## config.mk

```make
export PLATFORM = asap7
export DESIGN_NAME = gray_seq_ctrl
export DESIGN_NICKNAME = d
export VERILOG_FILES = /design/src/rtl/gray_pkg.sv /design/src/rtl/bin2gray_conv.sv /design/src/rtl/gray_seq_ctrl.sv
export SDC_FILE = /design/constraint.sdc
export NUM_CORES = 1
export LEC_CHECK = 0
export ABC_AREA = 1
export BUFFER_PORTS_ARGS = -buffer_cell BUFx2_ASAP7_75t_R
export CORE_MARGIN = 1.5
export CORE_UTILIZATION = 51
export CORNER = BC
export DETAILED_ROUTE_END_ITERATION = 10
export GPL_TIMING_DRIVEN = 0
export PLACE_DENSITY = 0.85
export SETUP_SLACK_MARGIN = 40.0
export SLEW_MARGIN = 10
export SYNTH_ARGS = -nofsm -noshare
export SYNTH_HDL_FRONTEND = slang
export SYNTH_HIERARCHICAL = 1
export SYNTH_MINIMUM_KEEP_SIZE = 0
export SYNTH_SLANG_ARGS = --single-unit
```

## constraint.sdc

```tcl
# times in ps, capacitances in fF
create_clock -name clk -period 200 [get_ports clk]
set_input_delay 40 -clock clk [delete_from_list [all_inputs] [get_ports clk]]
set_output_delay 40 -clock clk [all_outputs]
set_load 2 [all_outputs]
```

## src/rtl/gray_pkg.sv

```systemverilog
// Shared types and helpers for the Gray-code sequencer.
package gray_pkg;

  // Widest code the helpers handle; narrower users zero-extend.
  localparam int MAXW = 16;

  typedef enum logic [1:0] {
    IDLE = 2'd0,
    RUN  = 2'd1,
    DONE = 2'd2
  } state_t;

  function automatic logic [MAXW-1:0] bin2gray(input logic [MAXW-1:0] b);
    return b ^ (b >> 1);
  endfunction

  function automatic logic [4:0] popcount(input logic [MAXW-1:0] v);
    logic [4:0] n;
    n = '0;
    for (int i = 0; i < MAXW; i++) n = n + {4'd0, v[i]};
    return n;
  endfunction

endpackage

```

## src/rtl/bin2gray_conv.sv

```systemverilog
// Combinational binary-to-Gray converter, WIDTH bits.
module bin2gray_conv
  import gray_pkg::*;
#(
  parameter int WIDTH = 4
) (
  input  logic [WIDTH-1:0] bin,
  output logic [WIDTH-1:0] gray
);

  logic [MAXW-1:0] wide;
  // Upper bits of the zero-extended result are always zero.
  logic            unused_hi;

  assign wide      = bin2gray(MAXW'(bin));
  assign gray      = wide[WIDTH-1:0];
  assign unused_hi = ^wide;

endmodule

```

## src/rtl/gray_seq_ctrl.sv

```systemverilog
// Gray-code sequencer: binary counter streamed out as Gray codes over
// valid/ready. Optional sticky adjacency checker under GRAY_SEQ_CHECK_EN.
module gray_seq_ctrl
  import gray_pkg::*;
#(
  parameter int WIDTH = 4,
  parameter int WRAP  = 0
) (
  input  logic             clk,
  input  logic             reset,
  input  logic             start,
  input  logic             load,
  input  logic [WIDTH-1:0] load_val,
  input  logic             dir,
  input  logic             stop,
  input  logic             out_ready,
  output logic             out_valid,
  output logic [WIDTH-1:0] gray_out,
  output logic [WIDTH-1:0] bin_out,
  output logic             busy,
  output logic             done
`ifdef GRAY_SEQ_CHECK_EN
  ,
  output logic             chk_err
`endif
);

  localparam logic [WIDTH-1:0] ONE  = WIDTH'(1);
  localparam logic [WIDTH-1:0] ALL1 = '1;

  state_t           state_q, state_d;
  logic [WIDTH-1:0] bin_q, bin_d;
  logic             xfer, term, start_acc;

  assign xfer      = (state_q == RUN) && out_ready;
  assign start_acc = (state_q == IDLE) && start;
  assign term      = dir ? (bin_q == '0) : (bin_q == ALL1);

  // State and count registers; reset discards any sequence in flight.
  always_ff @(posedge clk) begin
    if (reset) begin
      state_q <= IDLE;
      bin_q   <= '0;
    end else begin
      state_q <= state_d;
      bin_q   <= bin_d;
    end
  end

  // Next state and next count. A terminal one-shot transfer holds bin,
  // since no further code is presented. Stop overrides the DONE path.
  always_comb begin
    state_d = state_q;
    bin_d   = bin_q;
    unique case (state_q)
      IDLE: if (start) begin
        bin_d   = load ? load_val : (dir ? ALL1 : '0);
        state_d = RUN;
      end
      RUN: begin
        if (xfer) begin
          if (term && (WRAP == 0)) state_d = DONE;
          else bin_d = dir ? (bin_q - ONE) : (bin_q + ONE);
        end
        if (stop) state_d = IDLE;
      end
      DONE:    state_d = IDLE;
      default: state_d = IDLE;
    endcase
  end

  bin2gray_conv #(.WIDTH(WIDTH)) u_conv (
    .bin  (bin_q),
    .gray (gray_out)
  );

  assign bin_out   = bin_q;
  assign out_valid = (state_q == RUN);
  assign busy      = (state_q == RUN);
  assign done      = (state_q == DONE);

`ifdef GRAY_SEQ_CHECK_EN
  logic [WIDTH-1:0] prev_gray;
  logic             first_q;

  // Each code after the first of a sequence must differ from the
  // previous one in exactly one bit; any violation latches until reset.
  always_ff @(posedge clk) begin
    if (reset) begin
      chk_err   <= 1'b0;
      first_q   <= 1'b1;
      prev_gray <= '0;
    end else if (start_acc) begin
      first_q <= 1'b1;
    end else if (xfer) begin
      prev_gray <= gray_out;
      first_q   <= 1'b0;
      if (!first_q && (popcount(MAXW'(gray_out ^ prev_gray)) != 5'd1))
        chk_err <= 1'b1;
    end
  end
`else
  logic unused_start_acc;
  assign unused_start_acc = start_acc;
`endif

endmodule
```

* Word-level counts from Yosys, hierarchy flattened
Index checks and enable logic that the tools add are counted.
Operators by class: add/subtract/negate cells 2, equality and inequality tests 8, muxes and demuxes 13, bitwise operators 1, reduce and logical (&&, ||, !) cells 6
Operators with widths (number):
- $mux W4 | 6
- $mux W2 | 4
- $pmux W4 S2 | 1
- $ne A3 B2 Y1 const B | 2
- $add A4 B1 Y4 const B | 1
- $eq A4 B4 Y1 const B | 1
- $logic_not A4 Y1 | 1
- $ne A2 B2 Y1 const B | 2
- $pmux W2 S2 | 1
- $reduce_and A4 Y1 | 1
- $sub A4 B1 Y4 const B | 1
- $xor A4 B3 Y4 | 1
- $reduce_and A3 Y1 | 1
- $eq A2 B1 Y1 const B | 1
- $eq A2 B2 Y1 const B | 1
- $logic_not A2 Y1 | 1
- $ne A2 B1 Y1 const B | 1
- $reduce_bool A2 Y1 | 1
- $logic_and A1 B1 Y1 | 1
- $mux W1 | 1
Storage, ports and cells: bits in registers 6, bits of input ports 11, output and inout bits 11, word-level logic and storage cells 32

* Logic depth before layout (Yosys ltp)
Gate-level depths: netlist of run 1.
depth after elaboration 6, depth in mapped cells 8, gate-level depth less buffers 8

* Cells and area by module
Netlist of run 1, hierarchy kept.
Modules (own cells, without submodules):
- gray_seq_ctrl | instances 1, cells each 79, area each 8.879 um^2, sequential area each 1.750 um^2
- bin2gray_conv | instances 1, cells each 4, area each 0.598 um^2, sequential area each 0.000 um^2

* Worst setup path after synthesis of run 1
No wires, ideal clock.
kind flip-flop to flip-flop, start point register bin_q[0] (netlist: bin_out[0]), end point register bin_q[2] (netlist: bin_out[2]), library setup time 15.4 ps, arrival time 144.8 ps, required time 184.6 ps, slack 39.8 ps, stages on the path, launching flop included 8, path buffers 0, clock period less this slack 160.2 ps, cell sequence DFFHQNx1 > NAND2x2 > INVx1 > AOI21x1 > OAI21x1 > NAND2x2 > OAI21x1 > NOR2x2
Between the ends: cells in the longest elaborated chain, start to end 5, elaborated cells between the ends (all ways) 11, classes of those cells 2 x add/sub; 2 x eq/ne; 5 x mux; 2 x reduce/logical
Ends and longest elaborated chain:
- start: declaration | RTL line gray_seq_ctrl.sv:32 | logic [WIDTH-1:0] bin_q, bin_d;
- start signal: assignment | RTL line gray_seq_ctrl.sv:46 | bin_q <= bin_d;
- $add A4 B1 Y4 / $sub A4 B1 Y4 (equally long branches) | RTL line gray_seq_ctrl.sv:63 | else bin_d = dir ? (bin_q - ONE) : (bin_q + ONE);
- $mux W4 | RTL line gray_seq_ctrl.sv:63
- $mux W4 | RTL line gray_seq_ctrl.sv:62 | if (term && (WRAP == 0)) state_d = DONE;
- $mux W4 | RTL line gray_seq_ctrl.sv:61 | if (xfer) begin
- $pmux W4 S2 | RTL line gray_seq_ctrl.sv:55 | unique case (state_q)
Parallel ways exist; a longest one is shown, timed or not. The select of a mux whose other input is x is not followed. A chain may end at the register's enable or synchronous reset.

* Worst setup path after layout of run 1
start point register state_q[1], end point output out_valid
Between the ends: cells in the longest elaborated chain, start to end 1
Ends and longest elaborated chain:
- start: declaration | RTL line gray_seq_ctrl.sv:31 | state_t state_q, state_d;
- start signal: assignment | RTL line gray_seq_ctrl.sv:45 | state_q <= state_d;
- $eq A2 B1 Y1 | RTL line gray_seq_ctrl.sv:78 | assign out_valid = (state_q == RUN);
- end: declaration | RTL line gray_seq_ctrl.sv:17 | output logic out_valid,
Every way passes these cells.

==> results of run 1 <==
[metal layers]
layer	routed length, um	up-vias	share of wire	GRT usage
M1	-	342	-	-
M7	0	-	0	0
M5	9	0	0.038	0.0206
M3	124	50	0.53	0.112
M2	74	458	0.31	0.0963
M6	0	0	0	0
M4	28	12	0.12	0.0251
[cells by family after synthesis]
group | Yosys count | synth area share
AO/OA/AOI/OAI | 24 | 0.292
XOR/XNOR | 3 | 0.0554
adder cells (fa/ha/maj) | 1 | 0.0215
buffers and inverters | 18 | 0.115
flip-flops | 6 | 0.185
AND/OR/NAND/NOR | 31 | 0.331
[worst max-delay path, stage by stage (launching register included)]
cell	delay (ps)
DFFHQNx2	48
NAND2x2	16
INVx3	8
BUFx6f	12
BUFx6f	11
[state kept, by name (all words and copies together), names as in the netlist]
| signal | flops |
|---|---|
| bin_out | 4 |
| state_q | 2 |
[Yosys cell counts, types with 2 or more instances]
cell type and count:
XOR2x1 3, NOR2x1 8, NAND2x2 3, AOI21x1 10, AND3x1 4, NOR2x2 3
AND2x2 2, BUFx2 2, NAND2x1 9, INVx2 4, DFFHQNx1 6, AO21x1 3
INVx1 9, OAI21x1 9
[worst max path at each step]
| stage | cells after the start | to | from | slack (ps) |
|---|---|---|---|---|
| 6_report | 4 | out_valid | state_q[1] | 37 |
| 5_1_grt | 4 | out_valid | state_q[1] | 32 |
| 4_1_cts | 5 | out_valid | state_q[0] | 36 |
| 3_5_place_dp | 6 | bin_out[1] | dir | 33 |
| 3_3_place_gp | 6 | bin_out[1] | dir | 34 |
| 2_1_floorplan | 7 | bin_out[2] | bin_out[0] | 44 |
[final cells by class]
class,count,share of cell area
buffer,3,0.0255
clock buffer,4,0.0204
inverter,15,0.0601
multi-input combinational,59,0.468
sequential,6,0.125
tap,30,0.0612
timing repair buffer,40,0.240
[where the power goes]
group / switching, uW / internal, uW
combinational: 79.0 / 71.3
sequential: 4.23 / 52.7
clock: 17.7 / 26.2
[metrics by stage]
step	worst slack [ps]	instance area (um2)	instances	hold WS (ps)	total power, uW
after floorplan	43.6	9.49	83	35.8	148
after global placement	33.9	11.9	134	50.5	172
after detailed placement	33.4	11.9	134	50.8	174
after CTS	35.9	13.5	150	21.0	240
after global routing	32.3	14.3	157	20.5	259
final	36.8	14.3	157	21.0	251
[what timing repair did]
action,in CTS,in global routing
gates resized for setup,10,4
endpoints found under the setup margin,7,8
setup buffers,12,7
pin swaps,1,8
==> flow_metrics.env, run 1 <==
export IMPL_layout_commonest_cell="BUFx2"
export IMPL_seqCellArea_um2=1.79
export IMPL_die_w_um=7.31
export IMPL_cts_root_buf="BUFx2"
export IMPL_rr_startpoint="bin_out[0]"
export IMPL_min_delay_start="reset"
export IMPL_min_to="state_q[0]"
export IMPL_setup_tns_ps=0
export IMPL_rsz0062_at_grt="yes"
export IMPL_synth_top_area_frac=0.185
export IMPL_whs_path_depth=2
export IMPL_synth_area_um2=9.48
export IMPL_core_area_um2=17.3
export IMPL_wl_per_cell_um=1.50
export IMPL_grt_usage=0.0524
export IMPL_synthTopCellsByArea="DFFHQNx1 18%, AOI21x1 12%, OAI21x1 11%"
export IMPL_synth_area_per_cell_um2=0.114
export IMPL_ctsHoldBuffers=0
export IMPL_multi_input_area_um2=6.69
export IMPL_finalCriticalPeriod_ps=163
export IMPL_drv_slew=0
export IMPL_io_pin_count=22
export IMPL_final_core_utilization=0.828
export IMPL_synth_cells=83
export IMPL_total_leakage_power_uw=0.00939
export IMPL_ir_drop_v=0.00386
export IMPL_numClockSinks=6
export IMPL_relSlewSlack=0.864
export IMPL_cts_tree="done"
export IMPL_synth_flop_cell="DFFHQNx1"
export IMPL_run_status="completed"
export IMPL_synth_warnings=33
export IMPL_antennaDiodeCount=0
export IMPL_drtIter0Drc=13
export IMPL_avgViaCountPerCell=5.49
export IMPL_drc=0
export IMPL_die_y_um=7.31
export IMPL_grt_pass1_vias=805
export IMPL_cts_buffers=3
export IMPL_tightest_slew_ps=43.5
export IMPL_maxCapViolations=0
export IMPL_dr_pass1_iters=2
export IMPL_grt_pass1_wl_um=347
export IMPL_max_freq_mhz=6130
export IMPL_synth_distinct_cells=22
export IMPL_initial_core_util=0.549
export IMPL_startpoint_type="flip-flop"
export IMPL_clk_pin_slew_ps=11
export IMPL_ant_nets=0
export IMPL_power_density_mw_per_mm2=17600
export IMPL_rrSetupSlack_ps=41
export IMPL_grt_max_degree=6
export IMPL_layout_common_cells="22 x BUFx2, 20 x BUFx3, 10 x AOI21x1"
export IMPL_setup_viol=0
export IMPL_dieArea_um2=53.4
export IMPL_clk_latency_ps=27
export IMPL_async_reset_ff_frac=0
export IMPL_globalRoute_totalOverflow=0
export IMPL_wl_um=236
export IMPL_reg2regPathDepth=5
export IMPL_drive_gt1_frac=0.528
export IMPL_hold_class="input pin to flip-flop"
export IMPL_ys_ff_latch=6
export IMPL_worst_ep_required_time_ps=160
export IMPL_timing_rr_end="bin_out[1]"
export IMPL_worstPathArrival_ps=123
export IMPL_crit_type="flip-flop to primary output"
export IMPL_seq_area_frac_synth=0.185
export IMPL_numPortBuffers=21
export IMPL_syn_to_final_growth_pct=50.9
export IMPL_hpwl_um=164
export IMPL_yosys_area_top_type="DFFHQNx1"
export IMPL_hold_viol=0
export IMPL_vias=862
export IMPL_critical_path_max_fanout=3
export IMPL_num_nets_final=140
export IMPL_fin_skew_ps=2.08
export IMPL_cts_max_level=1
export IMPL_std_cell_rows=15
export IMPL_setup_worst_path_end_class="primary output"
export IMPL_cts_max_path_buffers=2
export IMPL_nFillCells=83
export IMPL_gp_congestion=0.492
export IMPL_final_period_utilization=0.816
export IMPL_syn_nets=95
Note: power is estimated with default switching activity, not from simulation.
==> run 2: changes to the inputs <==
- ABC_AREA: 1 -> 0
- CORE_AREA: unset -> 1.5 1.5 5.6 5.8
- CORE_MARGIN: 1.5 -> unset
- CORE_UTILIZATION: 51 -> unset
- DIE_AREA: unset -> 0 0 7.1 7.3
- PLACE_DENSITY: 0.85 -> 0.83
- clock period: 200 -> 170 ps (I/O delays scaled with it)
==> flow_metrics.env, run 2 <==
export IMPL_ys_top_cells_by_count="13 x INVx1, 6 x DFFHQNx1, 5 x NAND2x1"
export IMPL_yosys_area_top_type="DFFHQNx1"
export IMPL_synth_distinct_cells=24
export IMPL_cts_tree="done"
export IMPL_final_core_utilization=0.794
export IMPL_synthTopCellsByArea="DFFHQNx1 23%, INVx1 7.4%, XOR2x1 6.8%"
export IMPL_internal_power_uw=174
export IMPL_drv_slew=0
export IMPL_grt_pass1_wl_um=317
export IMPL_tightest_slew_ps=35.1
export IMPL_hpwl_um=132
export IMPL_crit_path_start="bin_out[0]"
export IMPL_cp_slowest_cell="DFFHQNx2"
export IMPL_reg2regPathDepth=5
export IMPL_core_area_um2=16.4
export IMPL_crit_family="compound AO/OA/AOI/OAI gates"
export IMPL_antennaDiodeCount=0
export IMPL_die_w_um=7.10
export IMPL_rsz0062_at_grt="yes"
export IMPL_syn_nets=75
export IMPL_die_y_um=7.30
export IMPL_final_cells=135
export IMPL_rr_startpoint="bin_out[0]"
export IMPL_gp_congestion=0.485
export IMPL_drtIter0Drc=13
export IMPL_synth_top_area_frac=0.226
export IMPL_critical_path_max_fanout=6
export IMPL_layout_common_cells="19 x BUFx3, 15 x BUFx2, 10 x BUFx6f"
export IMPL_seqPwrFrac=0.270
export IMPL_synth_adder_area_share=0.0264
export IMPL_setup_worst_path_end_class="flip-flop"
export IMPL_synth_flop_cell="DFFHQNx1"
export IMPL_grt_pass1_vias=716
export IMPL_crit_type="flip-flop to flip-flop"
export IMPL_yosys_area_share_xor_xnor=0.109
export IMPL_synth_simple_gate_area_frac=0.232
export IMPL_seq_area_frac_synth=0.226
export IMPL_dpl_cell_count=114
export IMPL_ir_drop_v=0.00731
export IMPL_ys_ff_latch=6
export IMPL_synth_most_common_cell="INVx1"
export IMPL_clk_pin_slew_ps=11
export IMPL_wl_m4_um=11
export IMPL_synth_compound_area_frac=0.294
export IMPL_cp_slowest_stage_delay_ps=54
export IMPL_finalCriticalPeriod_ps=175
export IMPL_drt_m2_wl_um=75
export IMPL_synth_cells=63
export IMPL_max_freq_mhz=5720
export IMPL_startpoint_type="flip-flop"
export IMPL_clockPowerShare=0.199
export IMPL_synth_warnings=33
export IMPL_power_frac_comb=0.531
export IMPL_final_period_utilization=1.03
export IMPL_drive_gt1_frac=0.695
export IMPL_setup_viol=6
export IMPL_numClockSinks=6
export IMPL_sw_frac_of_total=0.330
export IMPL_initial_core_util=0.471
export IMPL_io_pin_count=22
export IMPL_hold_class="input pin to flip-flop"
export IMPL_vias=749
export IMPL_numPortBuffers=21
export IMPL_failed_checks="negative setup slack"
export IMPL_hold_viol=0
export IMPL_min_to="state_q[1]"
export IMPL_power_switching_uw=85.8
export IMPL_worst_ep_required_time_ps=191
export IMPL_grt_usage=0.0504
export IMPL_std_cell_rows=15
export IMPL_synth_area_per_cell_um2=0.123
export IMPL_wl_per_cell_um=1.63
export IMPL_async_reset_ff_frac=0
export IMPL_dieArea_um2=51.8
export IMPL_relSlewSlack=0.890
export IMPL_cts_max_level=1
export IMPL_maxCapViolations=0
export IMPL_grt_max_degree=9
export IMPL_crit_chain="FAx1 -> XNOR2x2 -> AO32x1 -> AO21x1 -> OA211x2"
export IMPL_syn_to_final_growth_pct=68.5
export IMPL_synth_comb_area_leader="compound AO/OA/AOI/OAI gates"
export IMPL_num_nets_final=118
export IMPL_worst_slack_ps=-4.70
export IMPL_cts_max_path_buffers=2
export IMPL_layout_commonest_cell="BUFx3"
export IMPL_wl_um=220
export IMPL_largest_reg_flops=4
export IMPL_min_delay_start="out_ready"
export IMPL_avgViaCountPerCell=5.55
export IMPL_run_status="finished, violations left"
export IMPL_power_total_uw=260
export IMPL_clk_latency_ps=27
export IMPL_drc=0
export IMPL_whs_path_depth=2
export IMPL_globalRoute_totalOverflow=0
export IMPL_ant_nets=0
export IMPL_power_density_mw_per_mm2=20000
export IMPL_fin_skew_ps=1.76
export IMPL_dr_pass1_iters=2
export IMPL_routed_wl_m3_um=117
export IMPL_worstPathArrival_ps=196
export IMPL_critPathBufInv=0
export IMPL_ctsHoldBuffers=0
export IMPL_timing_rr_end="bin_out[2]"
export IMPL_cts_root_buf="BUFx2"
export IMPL_cts_buffers=3
export IMPL_total_leakage_power_uw=0.00915
export IMPL_synth_area_um2=7.73
export IMPL_rrSetupSlack_ps=-5
run 2: kinds of logic after synthesis:
| kind of cell | after synthesis |
|---|---|
| AOI/OAI and AO/OA | 18 |
| and+or+nand+nor | 17 |
| buffers and inverters | 16 |
| DFF | 6 |
| xor gates and xnor gates | 5 |
| adders and majority gates | 1 |
run 2: routing by layer:
metal  vias to the layer above  share of wire  track usage
M4                          18          0.050      0.00973
M3                          40           0.53        0.110
M6                           0              0            0
M7                           -              0            0
M2                         398           0.34       0.0899
M1                         293              -            -
M5                           0          0.073       0.0348
run 2: final cells by class:
type	instances	area, um2
multi-input combinational	41	5.23
inverter	13	0.758
clock buffer	4	0.292
timing repair buffer	38	3.66
buffer	3	0.379
sequential	6	1.82
tap	30	0.875
fill	73	3.38
run 2: per-stage QoR:
step           hold slack, ps  TNS, ps  instance area (um2)  setup slack [ps]
2_1_floorplan            37.7   -0.247                 7.77            -0.247
3_3_place_gp             53.4    -33.4                 10.2             -12.5
3_5_place_dp             53.8    -35.9                 10.2             -12.9
4_1_cts                  26.4    -14.0                 12.2             -4.10
5_1_grt                  25.8    -27.2                 13.0             -8.16
6_report                 27.2    -12.0                 13.0             -4.70
run 2: worst max-delay path by stage:
stage,slack (ps),cells after the start,endpoint
2_1_floorplan,-0.2,6,bin_out[3]
3_3_place_gp,-12,7,bin_out[2]
3_5_place_dp,-13,7,bin_out[2]
4_1_cts,-4,5,bin_out[2]
5_1_grt,-8,5,bin_out[2]
6_report,-5,5,bin_out[2]
run 2: worst reg2reg max path, stage delays in order (launching register included):
cell and delay, ps:
DFFHQNx2 54, FAx1 24, XNOR2x2 29, AO32x1 23
AO21x1 17, OA211x2 22
run 2: timing repair:
action                                  4_1_cts  5_1_grt
endpoints found under the hold margin         0        0
gates cloned                                  0        0
resized for setup                            28       10
endpoints found under the setup margin       17       17
pin swaps                                     4        3
setup buffers                                12        5
run 2: power groups by stage:
stage	Clock, uW	Combinational (uW)	Sequential, uW
detailed placement	0	94.9	72.3
global placement	0	94.2	72.2
finish	51.8	138	70.2
floorplan	0	70.2	71.2
CTS	51.2	120	70.4
global route	55.3	143	70.4
